`config.mk`:
```
export PLATFORM = ihp-sg13g2
export DESIGN_NAME = oled_frame_streamer
export DESIGN_NICKNAME = d
export VERILOG_FILES = /design/src/rtl/oled_frame_streamer.sv
export SDC_FILE = /design/constraint.sdc
export NUM_CORES = 1
export LEC_CHECK = 0
export BUFFER_PORTS_ARGS = -buffer_cell sg13g2_buf_4
export CORE_AREA = 35 35 157 160
export DETAILED_ROUTE_END_ITERATION = 16
export DIE_AREA = 0 0 192 195
export GPL_ROUTABILITY_DRIVEN = 0
export PLACE_DENSITY_LB_ADDON = 0.3
export REMOVE_ABC_BUFFERS = 1
export SETUP_SLACK_MARGIN = 0.5
export SLEW_MARGIN = 10
export SYNTH_ARGS = -nofsm -noshare
export SYNTH_HDL_FRONTEND = slang
export SYNTH_SLANG_ARGS = --single-unit
```
`constraint.sdc`:
```
create_clock -name clk -period 3.2 [get_ports clk]
set_input_delay 0.32 -clock clk [delete_from_list [all_inputs] [get_ports clk]]
set_output_delay 0.32 -clock clk [all_outputs]
set_load 0.1 [all_outputs]
```
`src/rtl/oled_frame_streamer.sv`:
```
// oled_frame_streamer: streams one frame of RGB565 pixels to an SSD1331 panel over SPI mode 0.
// The frame starts with a 6-byte column/row window command. Pixels are then scanned in row-major
// order through pixel_index, and each pixel_data word is shifted out MSB first.
// Optional build macro OLED_TX_PREFETCH_EN: the next pixel is fetched into a shadow register while
// the current pixel shifts, so SCLK runs without a gap across pixel boundaries.

module oled_frame_streamer #(
    parameter int unsigned WIDTH   = 96,
    parameter int unsigned HEIGHT  = 64,
    parameter int unsigned CLK_DIV = 4
) (
    input  logic        clk,
    input  logic        rst_n,
    input  logic        frame_req,
    input  logic [15:0] pixel_data,
    output logic [12:0] pixel_index,
    output logic        oled_cs_n,
    output logic        oled_sclk,
    output logic        oled_mosi,
    output logic        oled_dc,
    output logic        busy,
    output logic        frame_done
);

    localparam int unsigned NPIX     = WIDTH * HEIGHT;
    localparam int unsigned DW       = $clog2(CLK_DIV) + 1;
    localparam logic [12:0] LAST_IDX = 13'(NPIX - 1);
    localparam logic [DW-1:0] DIV_MAX = DW'(CLK_DIV - 1);
    localparam logic [7:0]  COL_END  = 8'(WIDTH - 1);
    localparam logic [7:0]  ROW_END  = 8'(HEIGHT - 1);
    localparam logic [7:0]  CMD_COL  = 8'h15;
    localparam logic [7:0]  CMD_ROW  = 8'h75;

    if (NPIX == 0 || NPIX > 8192 || CLK_DIV < 1) begin : g_param_check
        $error("oled_frame_streamer: unsupported WIDTH/HEIGHT/CLK_DIV");
    end

    typedef enum logic [2:0] {
        StIdle,
        StCmd,
        StFetch,
        StShift,
        StDone
    } state_e;

    state_e          state_q;
    logic            pending_q;
    logic [DW-1:0]   div_q;
    logic [3:0]      bit_q;
    logic [2:0]      byte_q;
    logic            fetch_q;
    logic [15:0]     shift_q;
`ifdef OLED_TX_PREFETCH_EN
    logic [15:0]     shadow_q;
    logic            last_q;
`endif

    logic            half_end;
    logic            is_last;
    logic [7:0]      next_byte;

    // Window command sequence: column range then row range covering the whole panel.
    function automatic logic [7:0] cmd_byte(input logic [2:0] idx);
        case (idx)
            3'd0:    cmd_byte = CMD_COL;
            3'd1:    cmd_byte = 8'h00;
            3'd2:    cmd_byte = COL_END;
            3'd3:    cmd_byte = CMD_ROW;
            3'd4:    cmd_byte = 8'h00;
            3'd5:    cmd_byte = ROW_END;
            default: cmd_byte = 8'h00;
        endcase
    endfunction

    // Half-period timing, next command byte, and last-pixel detection.
    always_comb begin
        half_end  = (div_q == DIV_MAX);
        next_byte = cmd_byte(byte_q + 3'd1);
`ifdef OLED_TX_PREFETCH_EN
        // pixel_index leads the shifting pixel, so the last pixel is tracked separately.
        is_last   = last_q;
`else
        is_last   = (pixel_index == LAST_IDX);
`endif
    end

    // Frame sequencer: one FSM owning every registered output.
    always_ff @(posedge clk or negedge rst_n) begin
        if (!rst_n) begin
            state_q     <= StIdle;
            pending_q   <= 1'b0;
            div_q       <= '0;
            bit_q       <= 4'd0;
            byte_q      <= 3'd0;
            fetch_q     <= 1'b0;
            shift_q     <= 16'h0000;
            pixel_index <= 13'd0;
            oled_cs_n   <= 1'b1;
            oled_sclk   <= 1'b0;
            oled_mosi   <= 1'b0;
            oled_dc     <= 1'b0;
            busy        <= 1'b0;
            frame_done  <= 1'b0;
`ifdef OLED_TX_PREFETCH_EN
            shadow_q    <= 16'h0000;
            last_q      <= 1'b0;
`endif
        end else begin
            frame_done <= 1'b0;
            // Requests outside IDLE collapse into a single queued frame.
            if (frame_req && state_q != StIdle) begin
                pending_q <= 1'b1;
            end

            case (state_q)
                StIdle: begin
                    if (frame_req || pending_q) begin
                        state_q   <= StCmd;
                        pending_q <= 1'b0;
                        busy      <= 1'b1;
                        oled_cs_n <= 1'b0;
                        oled_dc   <= 1'b0;
                        oled_sclk <= 1'b0;
                        div_q     <= '0;
                        bit_q     <= 4'd0;
                        byte_q    <= 3'd0;
                        oled_mosi <= CMD_COL[7];
                        shift_q   <= {CMD_COL[6:0], 9'd0};
                    end
                end

                StCmd: begin
                    if (!half_end) begin
                        div_q <= DW'(div_q + 1'b1);
                    end else begin
                        div_q <= '0;
                        if (!oled_sclk) begin
                            oled_sclk <= 1'b1;
                        end else begin
                            oled_sclk <= 1'b0;
                            if (bit_q == 4'd7) begin
                                if (byte_q == 3'd5) begin
                                    state_q     <= StFetch;
                                    pixel_index <= 13'd0;
                                    fetch_q     <= 1'b0;
                                end else begin
                                    byte_q    <= byte_q + 3'd1;
                                    bit_q     <= 4'd0;
                                    oled_mosi <= next_byte[7];
                                    shift_q   <= {next_byte[6:0], 9'd0};
                                end
                            end else begin
                                bit_q     <= bit_q + 4'd1;
                                oled_mosi <= shift_q[15];
                                shift_q   <= {shift_q[14:0], 1'b0};
                            end
                        end
                    end
                end

                StFetch: begin
                    // Index held for two cycles so a one-cycle-latency source settles.
                    if (!fetch_q) begin
                        fetch_q <= 1'b1;
                    end else begin
                        state_q   <= StShift;
                        oled_dc   <= 1'b1;
                        oled_sclk <= 1'b0;
                        div_q     <= '0;
                        bit_q     <= 4'd0;
                        oled_mosi <= pixel_data[15];
                        shift_q   <= {pixel_data[14:0], 1'b0};
`ifdef OLED_TX_PREFETCH_EN
                        if (pixel_index == LAST_IDX) begin
                            last_q <= 1'b1;
                        end else begin
                            last_q      <= 1'b0;
                            pixel_index <= pixel_index + 13'd1;
                        end
`endif
                    end
                end

                StShift: begin
`ifdef OLED_TX_PREFETCH_EN
                    // Skip bit 0 so the prefetched index has settled before capture.
                    if (bit_q != 4'd0) begin
                        shadow_q <= pixel_data;
                    end
`endif
                    if (!half_end) begin
                        div_q <= DW'(div_q + 1'b1);
                    end else begin
                        div_q <= '0;
                        if (!oled_sclk) begin
                            oled_sclk <= 1'b1;
                        end else begin
                            oled_sclk <= 1'b0;
                            if (bit_q == 4'd15) begin
                                if (is_last) begin
                                    state_q     <= StDone;
                                    oled_cs_n   <= 1'b1;
                                    oled_dc     <= 1'b0;
                                    oled_mosi   <= 1'b0;
                                    busy        <= 1'b0;
                                    frame_done  <= 1'b1;
                                    pixel_index <= 13'd0;
`ifdef OLED_TX_PREFETCH_EN
                                    last_q      <= 1'b0;
`endif
                                end else begin
`ifdef OLED_TX_PREFETCH_EN
                                    bit_q     <= 4'd0;
                                    oled_mosi <= shadow_q[15];
                                    shift_q   <= {shadow_q[14:0], 1'b0};
                                    if (pixel_index == LAST_IDX) begin
                                        last_q <= 1'b1;
                                    end else begin
                                        pixel_index <= pixel_index + 13'd1;
                                    end
`else
                                    state_q     <= StFetch;
                                    fetch_q     <= 1'b0;
                                    pixel_index <= pixel_index + 13'd1;
`endif
                                end
                            end else begin
                                bit_q     <= bit_q + 4'd1;
                                oled_mosi <= shift_q[15];
                                shift_q   <= {shift_q[14:0], 1'b0};
                            end
                        end
                    end
                end

                StDone: begin
                    state_q <= StIdle;
                end

                default: begin
                    state_q <= StIdle;
                end
            endcase
        end
    end

endmodule

```
* Word-level counts from Yosys, hierarchy flattened
Index checks and enable logic that the tools add are counted.
Storage, ports and cells: output and inout bits 19, bits in registers 50, logic and storage cells 162
Cells by class: reductions and logical operators 23, mux-type cells 94, equal/unequal tests 27, add/subtract/negate cells 4
Operators by type and width (count):
- two-way mux 16 bit | 9
- two-way mux 13 bit | 8
- one-hot mux 16 bit (4 select lines) | 1
- two-way mux 3 bit | 17
- two-way mux 1 bit | 38
- two-way mux 4 bit | 9
- AND reduction 9 bit | 4
- one-hot mux 7 bit (4 select lines) | 1
- inequality test 2 bit, second input constant | 13
- one-hot mux 13 bit (2 select lines) | 1
- one-hot mux 4 bit (4 select lines) | 1
- equality test 3 x 2 -> 1 bit, second input constant | 5
- adder 13 x 1 -> 13 bit, second input constant | 1
- equality test 13 bit, second input constant | 1
- one-hot mux 3 bit (4 select lines) | 1
- AND reduction 6 bit | 2
- nonzero test 3 bit | 4
- one-hot mux 1 bit (3 select lines) | 3
- one-hot mux 3 bit (3 select lines) | 1
- AND reduction 8 bit | 1
- AND reduction 7 bit | 1
- adder 3 x 1 -> 3 bit, second input constant | 2
- equality test 3 bit, second input constant | 2
- logical NOT 3 bit | 2
- 16 further kinds | 20

* Logic depth before layout (Yosys ltp)
Gate-level depths: netlist of the first run.
depth after elaboration 8, gate-level depth with buffers 8, mapped depth without buffers 5

* Worst setup path after synthesis of the first run
No wires, ideal clock.
path kind reg-to-reg, start register pixel_index[1], end register pixel_index[12], path buffers 0, clock period less this slack 1.523 ns, stages on the path, launching flop included 6, slack 1.677 ns, arrival time 1.401 ns, path through dfrbpq_1 nand4_1 nor3_1 nand2_1 nor4_1 nand2b_1
Between the ends: cells in the longest elaborated chain, start to end 6
Ends and longest elaborated chain:
- start, declared | RTL line 16 | output logic [12:0] pixel_index,
- start signal, assigned | RTL line 224 | pixel_index <= pixel_index + 13'd1;
- adder 13 x 1 -> 13 bit / equality test 13 bit (equally long branches) | RTL line 224, 83
- two-way mux 13 bit * | RTL line 200 | if (is_last) begin
- two-way mux 13 bit * | RTL line 199 | if (bit_q == 4'd15) begin
- two-way mux 13 bit * | RTL line 195 | if (!oled_sclk) begin
- two-way mux 13 bit * | RTL line 191 | if (!half_end) begin
- one-hot mux 13 bit (2 select lines) * | RTL line 115 | case (state_q)
Every way passes the cells marked *; elsewhere a longest branch is shown, timed or not. The select of a mux whose other input is x is not followed. A chain may end at the register's enable or synchronous reset.

* Worst setup path after layout of the first run
start register state_q[1], end register shift_q[4]
Between the ends: cells in the longest elaborated chain, start to end 3
Ends and longest elaborated chain:
- start, declared | RTL line 46 | state_e state_q;
- start signal, assigned | RTL line 90 | state_q <= StIdle;
- start signal, assigned | RTL line 118 | state_q <= StCmd;
- start signal, assigned | RTL line 143 | state_q <= StFetch;
- equality test 3 x 1 -> 1 bit, or another cell as far along | RTL line 115
- inequality test 3 bit (no source line), or another cell as far along
- AND reduction 9 bit (no source line)
- end signal, assigned | RTL line 128 | shift_q <= {CMD_COL[6:0], 9'd0};
- end signal, assigned | RTL line 150 | shift_q <= {next_byte[6:0], 9'd0};
- end signal, assigned | RTL line 155 | shift_q <= {shift_q[14:0], 1'b0};
- end, declared | RTL line 52 | logic [15:0] shift_q;
Parallel ways exist; a longest one is shown, timed or not.

==> metrics.md, run 1 <==
| Metric | Value |
|---|---|
| Reg2reg end | shift_q[4]$_DFFE_PN0P_ |
| Yosys cell types | 36 |
| Worst hold start | frame_req |
| Cell Chain, Critical Path | buf_1, or2_1, o21ai_1, a21o_1, a21oi_2, buf_1, buf_1, mux2_2 |
| CTS Hold Bufs | 0 |
| Clock buffer depth | 2 |
| Final hold vios | 0 |
| Post-synth top area cell | dfrbpq_1 |
| Unrepaired setup endpoints after global routing | false |
| FF-to-FF path depth | 8 |
| CP required | 3320 ps |
| Nets | 385 |
| DR WL Metal4 | 236 µm |
| Worst-margin pin slew | 414 ps |
| Post-CTS Setup Bufs | 0 |
| Critical path's top delay family | buffers and inverters |
| DR iter-0 viols | 87 |
| Hold Crit Depth | 3 |
| Status | finished, final reports clean |
| Total power | 1790 µW |
| Layout area overhead | 12.0% |
| Full die area | 37400 µm² |
| #FFs+latches synth | 49 |
| PortBufs | 37 |
| Metal2 WL | 5630 µm |
| Max-fanout violation count | 0 |
| HPWL after DPL | 7960 µm |
| Sequential fraction of the synthesis area | 0.470 |
| Worst-Skew Late Latency | 240 ps |
| CTS tree | done |
| Share of Yosys cell area claimed by the top area cell type | 0.470 |
| Max-slew headroom | 0.835 |
| Wire length on Metal3 | 4420 µm |
| Leak Pwr | 0.588 µW |
| Min-delay worst type | input port to flop |
| Initial antenna violation count | 0 |
| Tot GR Track Use | 0.0368 |
| Max_cap viols | 0 |
| Tap Cells | 0 |
| Largest net degree at the start of global routing | 9 |
| Vias | 2402 |
| Avg WL per Cell | 27.7 µm |
| Final Cell Area | 5720 µm² |
| Drt total wl | 10300 µm |
| Crit path time final | 1960 ps |
| First-pass GRT wire length | 15900 µm |
| Initial Utilization | 0.347 |
| Setup crit start kind | flop |
| Setup_tns | 0 ps |
| I/O Pins | 38 |
| Post-Place Cell Area | 5550 µm² |
| Number of antenna diodes | 0 |
| H-tree levels | 3 |
| Skew final | 8.19 ps |
| Most frequent cells in the layout | 49 x dfrbpq_1, 46 x buf_4, 35 x nand2_1, 28 x inv_1, 26 x nor2_1 |
| Layout fillers | 945 |
| Vias per std cell | 6.47 |
| CTS buffer count | 9 |
| Drt pass-1 iters | 4 |
| Share of layout cells above drive strength 1 | 0.159 |
| Pre-CTS setup slack | 1270 ps |
| Gate Count Post-Synth | 317 |
| Crit-path max FO | 8 |
| Critical Path Sink Type | flop |
| R2R Setup Slk | 1240 ps |
| Commonest non-fill, non-tap cell in the layout | dfrbpq_1 |
| Critical path class | flop to flop |
| Synth warn | 1 |
| Root Buffer | buf_4 |
| Slowest CP cell | o21ai_1 |
| Achievable Freq | 0.510 GHz |
| Post-CTS resize count | 0 |
| DRC violations left | 0 |
| Worst Path Buf+Inv | 3 |
| Grt ovf | 0 |
| Worst-path clk slew | 50 ps |
| Post-route setup slack | 1240 ps |
| Largest cells by area after synthesis | dfrbpq_1 47%, mux2_1 5.3%, nand2_1 5.0% |
| Die width | 192 µm |
| Hold EP | pending_q$_DFF_PN0_ |
| Mapped Avg Cell Area | 16.1 µm² |
| Top FF cell, synth | dfrbpq_1 |
| Worst vdd ir | 2240 µV |
| # rows | 32 |
| Placeable Area | 14700 µm² |
| Period utilization | 0.612 |
| Max Slew Vio Count | 0 |
| Die Ht | 195 µm |
| R2r startpoint | state_q[1]$_DFFE_PN0P_ |
| Worst hold slack | 267 ps |
| # clock sinks | 49 |
| Arrival time worst endpoint | 2080 ps |
| Antenna Violating Nets Remaining | 0 |
| Via count of the first global-routing pass | 2474 |
| Crit path top cell by count | buf_1 |
| Slowest stage delay, CP | 250 ps |
| Final setup fails | 0 |
| Mapped cell area | 5110 µm² |
| Pwr dens | 313 nW/µm² |
-- worst reg2reg max path, stage by stage (launching register included) --
cell,delay (ps)
dfrbpq_1,240
buf_1,180
or2_1,180
o21ai_1,250
a21o_1,180
a21oi_2,130
buf_1,220
buf_1,250
mux2_2,230
-- cells in the mapped netlist (all sizes together) (4+ instances only) --
cell	count
inv	22
and2	9
nand4	4
nand2b	8
nor2	26
xnor2	5
a21oi	20
buf	19
dfrbpq	49
a22oi	15
nand3	19
nor4	7
nand2	36
or4	7
mux2	22
nor3	8
o21ai	22
-- where the power goes --
part / internal (µW) / total [µW] / switching, µW
registers: 971 / 1030 / 59.5
clock network: 110 / 257 / 146
logic: 203 / 505 / 302
-- metal layers --
metal,vias to the layer above,part of all wire,GRT usage
Metal2,1115,0.55,0.0920
Metal3,42,0.43,0.0582
Metal4,0,0.023,0
Metal5,-,0,0
Metal1,1245,-,-
-- cells by family (layout without fill, tap and decap cells) --
logic type / after synthesis / count (layout) / synth area share
AOI/OAI and AO/OA: 62 / 62 / 0.121
xor gates and xnor gates: 5 / 5 / 0.0142
buffers and inverters: 41 / 95 / 0.0707
DFF: 49 / 49 / 0.470
muxes: 22 / 22 / 0.0806
and+or+nand+nor: 138 / 138 / 0.244
-- state kept, by name (all words and copies together) (netlist names) --
signal and cells:
oled_mosi 1, frame_done 1, state_q 3, div_q 3, pending_q 1, oled_sclk 1
byte_q 3, oled_cs_n 1, pixel_index 13, shift_q 15, busy 1, oled_dc 1
bit_q 4, fetch_q 1
-- how the worst max path moves through the flow --
stage,cells after the start,to,from,slack [ps]
2_1_floorplan,5,shift_q[15]$_DFFE_PN0P_,oled_sclk$_DFFE_PN0P_,1610
3_3_place_gp,8,shift_q[4]$_DFFE_PN0P_,state_q[1]$_DFFE_PN0P_,1320
3_5_place_dp,8,shift_q[4]$_DFFE_PN0P_,state_q[1]$_DFFE_PN0P_,1270
4_1_cts,8,shift_q[4]$_DFFE_PN0P_,state_q[1]$_DFFE_PN0P_,1240
5_1_grt,8,shift_q[5]$_DFFE_PN0P_,state_q[1]$_DFFE_PN0P_,1090
6_report,8,shift_q[4]$_DFFE_PN0P_,state_q[1]$_DFFE_PN0P_,1240
-- per-stage QoR --
step,instances,util
after floorplan,298,-
after global placement,355,0.377
after detailed placement,355,0.377
after CTS,371,0.388
after global routing,371,0.388
final,371,0.388
-- final cells by class --
cell class	instances	area [µm²]	share of cell area
flip-flops and latches	49	2400	0.419
multi-input cells	227	2350	0.411
repair buffers	57	682	0.119
clock buffers	9	131	0.0228
inverters	22	122	0.0212
clock inverters	7	38.1	0.00666
No activity file was read; power rests on OpenSTA's default activity.
==> run 2, diff against run 1 <==
Settings changed: ABC_AREA set to 1, CORE_AREA 35 35 157 160 to 35 35 152 155, DIE_AREA 0 0 192 195 to 0 0 187 190.
Clock period 3.2 ns to 1.7 ns, I/O delays scaled along.
==> run 2 against run 1 <==
Against the previous run:
- final cell count is 29% higher
- core utilization is 12 points higher
- synthesized area is 8.9% lower
- cell area is 22% higher
- critical path depth is 4 higher
- setup slack worse by 930 ps
- synthesized cell count is 4.7% lower
- global-route usage is 0.34 points higher
- power is 14% higher
- worst hold slack worse by 180 ps
- critical path type unchanged
- largest power group unchanged
==> metrics.md, run 2 <==
| Metric | Value |
|---|---|
| Critical Path Sink Type | flop (unchanged) |
| Layout area overhead | 49.5% (was 12.0%) |
| Top reg by flops | shift_q (unchanged) |
| Setup_tns | 0 ps (unchanged) |
| Skew final | 7.09 ps (was 8.19 ps) |
| Share of Yosys cell area claimed by the top area cell type | 0.516 (was 0.470) |
| Max Slew Vio Count | 0 (unchanged) |
| #FFs+latches synth | 49 (unchanged) |
| Achievable Freq | 0.721 GHz (was 0.510 GHz) |
| Worst vdd ir | 4470 µV (was 2240 µV) |
| Period utilization | 0.816 (was 0.612) |
| Drt total wl | 12000 µm (was 10300 µm) |
| Status | finished, final reports clean (unchanged) |
| Unrepaired setup endpoints after global routing | true (was false) |
| Max reg flops | 15 (unchanged) |
| I/O Pins | 38 (unchanged) |
| # clock sinks | 49 (unchanged) |
| Antenna Violating Nets Remaining | 0 (unchanged) |
| Initial antenna violation count | 0 (unchanged) |
| CP required | 1830 ps (was 3320 ps) |
| Root Buffer | buf_4 (unchanged) |
| Sw frac | 0.142 (was 0.283) |
| Full die area | 35500 µm² (was 37400 µm²) |
| CTS tree | done (unchanged) |
| Placeable Area | 13700 µm² (was 14700 µm²) |
| Final setup fails | 0 (unchanged) |
| DR iter-0 viols | 136 (was 87) |
| Psw | 291 µW (was 507 µW) |
| Arrival time worst endpoint | 1510 ps (was 2080 ps) |
| Crit-path max FO | 4 (was 8) |
| DR WL Metal4 | 861 µm (was 236 µm) |
| Tot GR Track Use | 0.0402 (was 0.0368) |
| Clock buffer depth | 2 (unchanged) |
| Commonest non-fill, non-tap cell in the layout | buf_1 (was dfrbpq_1) |
| Share of layout cells above drive strength 1 | 0.399 (was 0.159) |
| Combinational power share | 0.021 (was 0.282) |
| Die Ht | 190 µm (was 195 µm) |
| Metal2 WL | 6160 µm (was 5630 µm) |
| Worst-margin pin slew | 236 ps (was 414 ps) |
| Most common cell in the netlist | dfrbpq_1 (unchanged) |
| Worst-Skew Late Latency | 240 ps (about the same) |
| Max_cap viols | 0 (unchanged) |
| Largest net degree at the start of global routing | 9 (unchanged) |
| Crit path time final | 1390 ps (was 1960 ps) |
| Pwr dens | 295 nW/µm² (was 313 nW/µm²) |
| Vias | 2785 (was 2402) |
| Gate Count Post-Synth | 302 (was 317) |
| Tap Cells | 0 (unchanged) |
| Top FF cell, synth | dfrbpq_1 (unchanged) |
| Wire length on Metal3 | 5020 µm (was 4420 µm) |
| Mapped Avg Cell Area | 15.4 µm² (was 16.1 µm²) |
| Top cells by count, synth | 49 x dfrbpq_1, 37 x nand2_1, 35 x nor2_1, 31 x inv_1, 30 x a21oi_1 (was 49 x dfrbpq_1, 35 x nand2_1, 26 x nor2_1, 22 x o21ai_1, 21 x inv_1) |
| Clock share of power | 0.234 (was 0.143) |
| Via count of the first global-routing pass | 2480 (was 2474) |
| # rows | 31 (was 32) |
| Mapped cell area | 4660 µm² (was 5110 µm²) |
| Max-slew headroom | 0.906 (was 0.835) |
| Post-synth top area cell | dfrbpq_1 (unchanged) |
| Avg WL per Cell | 25.1 µm (was 27.7 µm) |
| Biggest regs | shift_q: 15 flops, pixel_index: 13 flops, bit_q: 4 flops (unchanged) |
| Cell-internal power | 1760 µW (was 1280 µW) |
| Largest cells by area after synthesis | dfrbpq_1 52%, a21oi_1 5.8%, nand2_1 5.8% (was dfrbpq_1 47%, mux2_1 5.3%, nand2_1 5.0%) |
| Sequential fraction of the synthesis area | 0.516 (was 0.470) |
| DRC violations left | 0 (unchanged) |
| Worst-path clk slew | 50 ps (about the same) |
| Most frequent cells in the layout | 102 x buf_1, 49 x buf_4, 35 x dfrbpq_1, 34 x nand2_2, 31 x inv_1 (was 49 x dfrbpq_1, 46 x buf_4, 35 x nand2_1, 28 x inv_1, 26 x nor2_1) |
| Total power | 2050 µW (was 1790 µW) |
| Min-delay worst type | input port to flop (unchanged) |
| First-pass GRT wire length | 16000 µm (was 15900 µm) |
| Seq pwr share | 0.745 (was 0.575) |
| Worst hold slack | 89.3 ps (was 267 ps) |
| Number of antenna diodes | 0 (unchanged) |
| Leak Pwr | 0.469 µW (was 0.588 µW) |
| Setup crit start kind | flop (unchanged) |
| Final hold vios | 0 (unchanged) |
| Grt ovf | 0 (unchanged) |
| Drt pass-1 iters | 4 (unchanged) |
| Nets | 493 (was 385) |
| HPWL after DPL | 7490 µm (was 7960 µm) |
| H-tree levels | 3 (unchanged) |
| Synth warn | 1 (unchanged) |
| Vias per std cell | 5.81 (was 6.47) |
| Yosys cell types | 28 (was 36) |
| Critical path class | flop to flop (unchanged) |
| Initial Utilization | 0.341 (was 0.347) |
| Die width | 187 µm (was 192 µm) |
| Max-fanout violation count | 0 (unchanged) |
| PortBufs | 37 (unchanged) |
| CTS buffer count | 9 (unchanged) |
run 2: changes by cell type in the layout (fill, tap and decap cells not counted), sizes merged, moves of 8 or more:
cell,before,now
mux2,22,0
a21oi,20,33
nor2,26,42
buf,66,175
nand3,19,11
inv,29,49
and2,9,1
nand2,36,48
run 2: final timing paths:
path,start,endpoint,slack (ps),depth (start not counted)
max reg2reg,div_q[1]$_DFFE_PN0P_,bit_q[2]$_DFFE_PN0P_,310,12
min,pixel_data[0],shift_q[1]$_DFFE_PN0P_,90,3
min in group asynchronous,rst_n,shift_q[15]$_DFFE_PN0P_,120,1
max,div_q[1]$_DFFE_PN0P_,bit_q[2]$_DFFE_PN0P_,310,12
max in group asynchronous,rst_n,byte_q[1]$_DFFE_PN0P_,1040,3
min reg2reg,oled_dc$_DFFE_PN0P_,oled_dc$_DFFE_PN0P_,290,2
run 2: worst max-delay path, cell delays in order (launching register included):
cell,delay (ps)
dfrbpq_2,210
inv_4,30
nor3_2,120
nand2_2,110
inv_4,60
nor2_2,60
nor3_2,160
nand2_2,120
buf_8,110
buf_8,80
buf_1,80
a21oi_2,80
o21ai_1,70
run 2: layer usage:
layer / vias to the layer above / GRT usage / share of wire
Metal1: 1394 / - / -
Metal5: - / 0 / 0.00050
Metal3: 115 / 0.0672 / 0.42
Metal2: 1274 / 0.0943 / 0.51
Metal4: 2 / 0.00171 / 0.072
run 2: cell families after synthesis:
family,Yosys count,share of synthesized area
flip-flops,49,0.516
buffers and inverters,47,0.0768
XOR/XNOR,1,0.00312
AND/OR/NAND/NOR,127,0.238
AO/OA/AOI/OAI,78,0.167
run 2: power by group through the flow:
| stage | Clock (µW) | Sequential (µW) | Combinational (µW) |
|---|---|---|---|
| floorplan | 0 | 1550 | 0.0264 |
| global placement | 0 | 1550 | 43.1 |
| detailed placement | 0 | 1550 | 43.4 |
| CTS | 488 | 1530 | 43.5 |
| global route | 537 | 1530 | 46.9 |
| finish | 480 | 1530 | 42.6 |
run 2: timing repair:
action,4_1_cts,5_1_grt
resized for setup,51,79
setup buffers,63,46
endpoints found under the setup margin,40,44
pin swaps,17,34
hold buffers,0,0
run 2: cell type report:
cell class / count / area (µm²)
clock buffers: 9 / 131
fillers: 775 / 6710
flip-flops and latches: 49 / 2430
clock inverters: 7 / 38.1
repair buffers: 166 / 1900
multi-input cells: 206 / 2160
inverters: 42 / 305
run 2: stage by stage:
step	utilization	setup WS, ps	cell area, µm²	instances
finish	0.509	313	6960	479
global route	0.509	233	6960	479
CTS	0.444	440	6070	433
detailed placement	0.384	211	5240	354
global placement	0.384	263	5240	354
floorplan	-	172	4560	297
